[src/rtl/fifo_uart_pkg.sv]
// Shared types and frame constants for the FIFO-fed 8N1 serial transmitter.
package fifo_uart_pkg;

  localparam int DATA_BITS = 8;
  localparam int BIT_CNT_W = $clog2(DATA_BITS);

  localparam logic START_LEVEL = 1'b0;
  localparam logic STOP_LEVEL  = 1'b1;
  localparam logic IDLE_LEVEL  = 1'b1;

  typedef enum logic [2:0] {
    IDLE  = 3'd0,
    POP   = 3'd1,
    LOAD  = 3'd2,
    START = 3'd3,
    DATA  = 3'd4,
    STOP  = 3'd5
  } tx_state_e;

  typedef logic [DATA_BITS-1:0] byte_t;

  // Bit timing only runs while a frame is on the line.
  function automatic logic on_line(input tx_state_e s);
    return (s == START) || (s == DATA) || (s == STOP);
  endfunction

endpackage

[src/rtl/fifo_uart_tx_baud.sv]
// Bit-period counter: one-cycle tick on the last clock of every bit.
module baud_tick_gen #(
  parameter int CLKS_PER_BIT = 16
) (
  input  logic clk,
  input  logic rst,
  input  logic clear_i,
  output logic tick_o
);

  localparam int CW = (CLKS_PER_BIT > 1) ? $clog2(CLKS_PER_BIT) : 1;
  localparam logic [CW-1:0] CNT_MAX = CW'(CLKS_PER_BIT - 1);

  logic [CW-1:0] cnt_q;
  logic [CW-1:0] cnt_d;

  always_comb begin
    cnt_d = cnt_q + CW'(1);
    if (clear_i || (cnt_q == CNT_MAX)) begin
      cnt_d = '0;
    end
  end

  always_ff @(posedge clk or posedge rst) begin
    if (rst) begin
      cnt_q <= '0;
    end else begin
      cnt_q <= cnt_d;
    end
  end

  assign tick_o = !clear_i && (cnt_q == CNT_MAX);

endmodule

[src/rtl/fifo_uart_tx.sv]
// Pops one byte per frame from the byte FIFO and shifts it out as 8N1.
module fifo_uart_tx
  import fifo_uart_pkg::*;
#(
  parameter int CLKS_PER_BIT = 16
) (
  input  logic        clk,
  input  logic        rst,
  input  logic        in_enable,
  input  logic        in_fifo_is_empty,
  input  logic [7:0]  in_fifo_read_data,
  output logic        out_fifo_read_ctrl,
  output logic        out_tx,
  output logic        out_busy,
  output logic        out_frame_done
);

  localparam logic [BIT_CNT_W-1:0] LAST_BIT =
    BIT_CNT_W'(DATA_BITS - 1);

  tx_state_e state_q;
  tx_state_e state_d;
  byte_t     shift_q;
  byte_t     shift_d;
  logic [BIT_CNT_W-1:0] bit_q;
  logic [BIT_CNT_W-1:0] bit_d;

  logic tick;
  logic baud_clear;

  // Held clear outside the frame so START always begins at count 0.
  assign baud_clear = !on_line(state_q);

  baud_tick_gen #(
    .CLKS_PER_BIT(CLKS_PER_BIT)
  ) u_baud (
    .clk    (clk),
    .rst    (rst),
    .clear_i(baud_clear),
    .tick_o (tick)
  );

  always_comb begin
    state_d = state_q;
    shift_d = shift_q;
    bit_d   = bit_q;
    unique case (state_q)
      IDLE: begin
        if (in_enable && !in_fifo_is_empty) begin
          state_d = POP;
        end
      end
      POP: begin
        state_d = LOAD;
      end
      LOAD: begin
        shift_d = in_fifo_read_data;
        bit_d   = '0;
        state_d = START;
      end
      START: begin
        if (tick) begin
          state_d = DATA;
        end
      end
      DATA: begin
        if (tick) begin
          shift_d = shift_q >> 1;
          if (bit_q == LAST_BIT) begin
            bit_d   = '0;
            state_d = STOP;
          end else begin
            bit_d = bit_q + BIT_CNT_W'(1);
          end
        end
      end
      STOP: begin
        if (tick) begin
          state_d = IDLE;
        end
      end
      default: begin
        state_d = IDLE;
      end
    endcase
  end

  always_ff @(posedge clk or posedge rst) begin
    if (rst) begin
      state_q <= IDLE;
      shift_q <= '0;
      bit_q   <= '0;
    end else begin
      state_q <= state_d;
      shift_q <= shift_d;
      bit_q   <= bit_d;
    end
  end

  always_comb begin
    out_tx = IDLE_LEVEL;
    unique case (state_q)
      START:   out_tx = START_LEVEL;
      DATA:    out_tx = shift_q[0];
      STOP:    out_tx = STOP_LEVEL;
      default: out_tx = IDLE_LEVEL;
    endcase
  end

  assign out_fifo_read_ctrl = (state_q == POP);
  assign out_busy           = (state_q != IDLE);
  assign out_frame_done     = (state_q == STOP) && tick;

endmodule

[config.mk]
export PLATFORM = ihp-sg13g2
export DESIGN_NAME = fifo_uart_tx
export DESIGN_NICKNAME = d
export VERILOG_FILES = /design/src/rtl/fifo_uart_pkg.sv /design/src/rtl/fifo_uart_tx_baud.sv /design/src/rtl/fifo_uart_tx.sv
export SDC_FILE = /design/constraint.sdc
export NUM_CORES = 1
export LEC_CHECK = 0
export ABC_AREA = 1
export BUFFER_PORTS_ARGS = -buffer_cell sg13g2_buf_2
export CAP_MARGIN = 20
export CORE_AREA = 18 18 81 84
export CTS_CLUSTER_SIZE = 5
export DETAILED_ROUTE_END_ITERATION = 8
export DIE_AREA = 0 0 99 102
export MAX_ROUTING_LAYER = Metal4
export PLACE_DENSITY = 0.77
export SLEW_MARGIN = 40
export SYNTH_ARGS = -nofsm -noshare
export SYNTH_HDL_FRONTEND = slang
export SYNTH_HIERARCHICAL = 1
export SYNTH_SLANG_ARGS = --single-unit
export TNS_END_PERCENT = 10
[constraint.sdc]
create_clock -name clk -period 1.3 [get_ports clk]
set_input_delay 0.13 -clock clk [delete_from_list [all_inputs] [get_ports clk]]
set_output_delay 0.13 -clock clk [all_outputs]
set_load 0.01 [all_outputs]
==> impl_results.md <==
- Status: completed
- Final-layout fill cell count: 252
- Max Fclk: 0.8698 GHz
- Initial core utilization: 42.85%
- Post-DP HPWL: 2.200 mm
- Die width: 99 um
- Sequential fraction of design power: 75.7%
- Initial antenna violation count: 0
- Routability congestion estimate: 0.5959
- Net Sw Frac: 14.47%
- Worst setup EP type: output pin
- Worst Path Max Fanout: 6
- Cell Area, Synth: 1718 um^2
- CTS tree: done
- Buffers on Ports: 15
- Post-synth top cells: 18 x dfrbpq_1, 17 x nand2_1, 15 x nor2_1
- Hold slack: 0.1053 ns
- Top-count cell post-synth: dfrbpq_1
- Worst r2r dst: shift_q[1]
- Req. time, crit path: 1.17 ns
- Unrepaired setup endpoints after global routing: no
- Die ar.: 10100 um^2
- WP data arrival: 1.02 ns
- Worst-path clk slew: 0.06 ns
- Critical R2R Launch: state_q[2]
- Chip Height: 102 um
- TritonRoute pass-1 iters: 4
- Final hold vios: 0
- Vias per cell: 5.528
- Clock latency on the worst-skew pair: 0.19 ns
- Crit path launch type: flip-flop
- Setup TNS: 0 ns
- Distinct cell type count of the synthesized netlist: 19
- Site Rows: 17
- Synth Flop Type: dfrbpq_1
- Min Tclk post-route: 1.150 ns
- GRT overflow: 0
- Tcrit/Tclk final: 88.43%
- Combinational share of power: 3.5%
- Yosys top cell area share: 51.32%
- Worst Setup Path Type: flip-flop to output pin
- Total of max-cap violations: 0
- Top cells by area, synth: dfrbpq_1 51%, nand2_1 7.2%, nor2_1 6.3%
- Clock root cell: buf_2
- Mapped Avg Cell Area: 14.81 um^2
- Routed WL per cell: 19.72 um
- Psw: 141.9 uW
- Clock skew: 0.007357 ns
- Worst hold path endpoint: shift_q[7]
- Post-DRT Antenna Nets: 0
- CP peak stage delay: 0.24 ns
- Clk buf depth: 2
- Multi-input logic area: 723.9 um^2
- Hold WC Path Type: input pin to flip-flop
- Area Growth Syn to Fin: 13.31%
- Static Leak: 135.4 nW
- Share of cells above drive strength 1: 25.69%
- Worst IR drop on VDD: 3.730 mV
- Post-CTS Setup Inserts: 0
- Number of top-level pins: 16
- Design Power: 980.7 uW
- Max transition margin: 92.22%
- Pwr dens: 503.7 nW/um^2
- Biggest area consumer among synthesized cells: dfrbpq_1
- # Taps: 0
- Max H-tree Level: 2
- Slowest CP cell: dfrbpq_2
- Clock power frac: 20.9%
- Internal Power: 838.7 uW
- Reg area: 885.4 um^2
- Cell Chain, Critical Path: inv_4 -> nand3_1 -> nand3_1 -> inv_1 -> nor2_2 -> inv_1 -> nor2_1 -> buf_2
- Pin slew with the least headroom to its limit: 0.1951 ns
- DRC violations left: 0
- Number of diodes: 0
- Gr usage total: 6.278%
- Core area: 4010 um^2
- Global-route wire length before repair: 4.766 mm
- Hold depth: 3
- Syn nets: 128
- Setup-failing EPs final: 0
- Max Transition Viols Final: 0
- Max-fanout violation count: 0
- Synth warn: 4
- Routed vias: 796
- R2R Setup Slk: 0.17 ns
- Post-Route WL: 2.839 mm
- Vias in the first global route: 823
- Num CTS Buffers: 5
- Initial DRC count: 59
- Syn Inst Count: 116
- Hold Startpoint: in_fifo_read_data[7]
- Nets@finish: 156
- CTS Sinks: 18
- Largest net degree at the start of global routing: 9
- Sequential share of the synthesized area: 51.32%
- R2R depth: 10
- Synthesized flop and latch total: 18
==> worst max-delay path by stage <==
stage / startpoint / endpoint / slack, ns / depth (start not counted)
finish: state_q[2] / out_frame_done / 0.15 / 8
floorplan: state_q[1] / shift_q[4] / 0.17 / 10
CTS: state_q[0] / out_frame_done / 0.06 / 8
global placement: state_q[2] / shift_q[5] / 0.13 / 9
detailed placement: state_q[0] / shift_q[6] / 0.11 / 10
global route: state_q[2] / shift_q[2] / 0.02 / 10
==> power by group through the flow <==
stage | registers (mW) | logic (mW) | clock network, mW
5_1_grt | 0.741 | 0.0379 | 0.236
3_3_place_gp | 0.753 | 0.0333 | 0
3_5_place_dp | 0.753 | 0.0344 | 0
6_report | 0.742 | 0.0340 | 0.204
2_1_floorplan | 0.752 | 0.0178 | 0
4_1_cts | 0.741 | 0.0346 | 0.212
==> layout by cell type (no fill, tap or decap) <==
| master | n |
|---|---|
| inv_4 | 1 |
| a21oi_1 | 11 |
| nand2_1 | 17 |
| nor2_2 | 3 |
| dfrbpq_2 | 2 |
| nand3_1 | 7 |
| dfrbpq_1 | 16 |
| nand2b_1 | 6 |
| nor2_1 | 13 |
| nand2_2 | 5 |
| nor3_2 | 1 |
| nor3_1 | 4 |
| nor2b_2 | 1 |
| inv_1 | 15 |
| nor2b_1 | 3 |
| buf_2 | 23 |
| a21oi_2 | 1 |
| a21o_1 | 1 |
| buf_1 | 5 |
| o21ai_1 | 9 |
==> repair_timing <==
item,4_1_cts,5_1_grt
resized for setup,0,5
setup endpoints to repair,0,9
hold buffers,0,0
==> logic make-up (layout without fill, tap and decap cells) <==
kind of cell | after synthesis | count (layout) | synth area share (%)
DFF | 18 | 18 | 51.32
buffers and inverters | 16 | 44 | 6.969
AOI/OAI and AO/OA | 22 | 22 | 12.14
and+or+nand+nor | 60 | 60 | 29.57
==> layout make-up <==
class                           instances  share of cell area [%]
Multi-Input combinational cell         82                   37.19
Inverter                               14                   4.194
Clock inverter                          2                  0.5592
Timing Repair Buffer                   23                   10.25
Clock buffer                            5                   2.330
Sequential cell                        18                   45.48
==> through the flow <==
step | area [um^2] | worst slack [ns] | util [%] | instances
2_1_floorplan | 1718 | 0.1689 | - | 116
6_report | 1947 | 0.1504 | 48.55 | 144
5_1_grt | 1947 | 0.02108 | 48.55 | 144
4_1_cts | 1934 | 0.05640 | 48.24 | 144
3_5_place_dp | 1878 | 0.1090 | 46.83 | 137
3_3_place_gp | 1878 | 0.1342 | 46.83 | 137
==> sequential cells by signal, summed over array words and instances (netlist names) <==
signal        count
state_q           3
shift_q           8
bit_q             3
u_baud/cnt_q      4
==> routing by layer <==
layer   up-vias  wire (um)  GRT usage [%]
Metal5        -          0              -
Metal4        0         52              0
Metal1      440          -              -
Metal2      344       1500          11.28
Metal3       12       1285          7.284
==> critical path: cells and delay by family, from the launching register on <==
kind	cells	cell delay, ns
simple gates	4	0.34
buf+inv	4	0.25
flops	1	0.24
(Power assumes the default switching activity.)
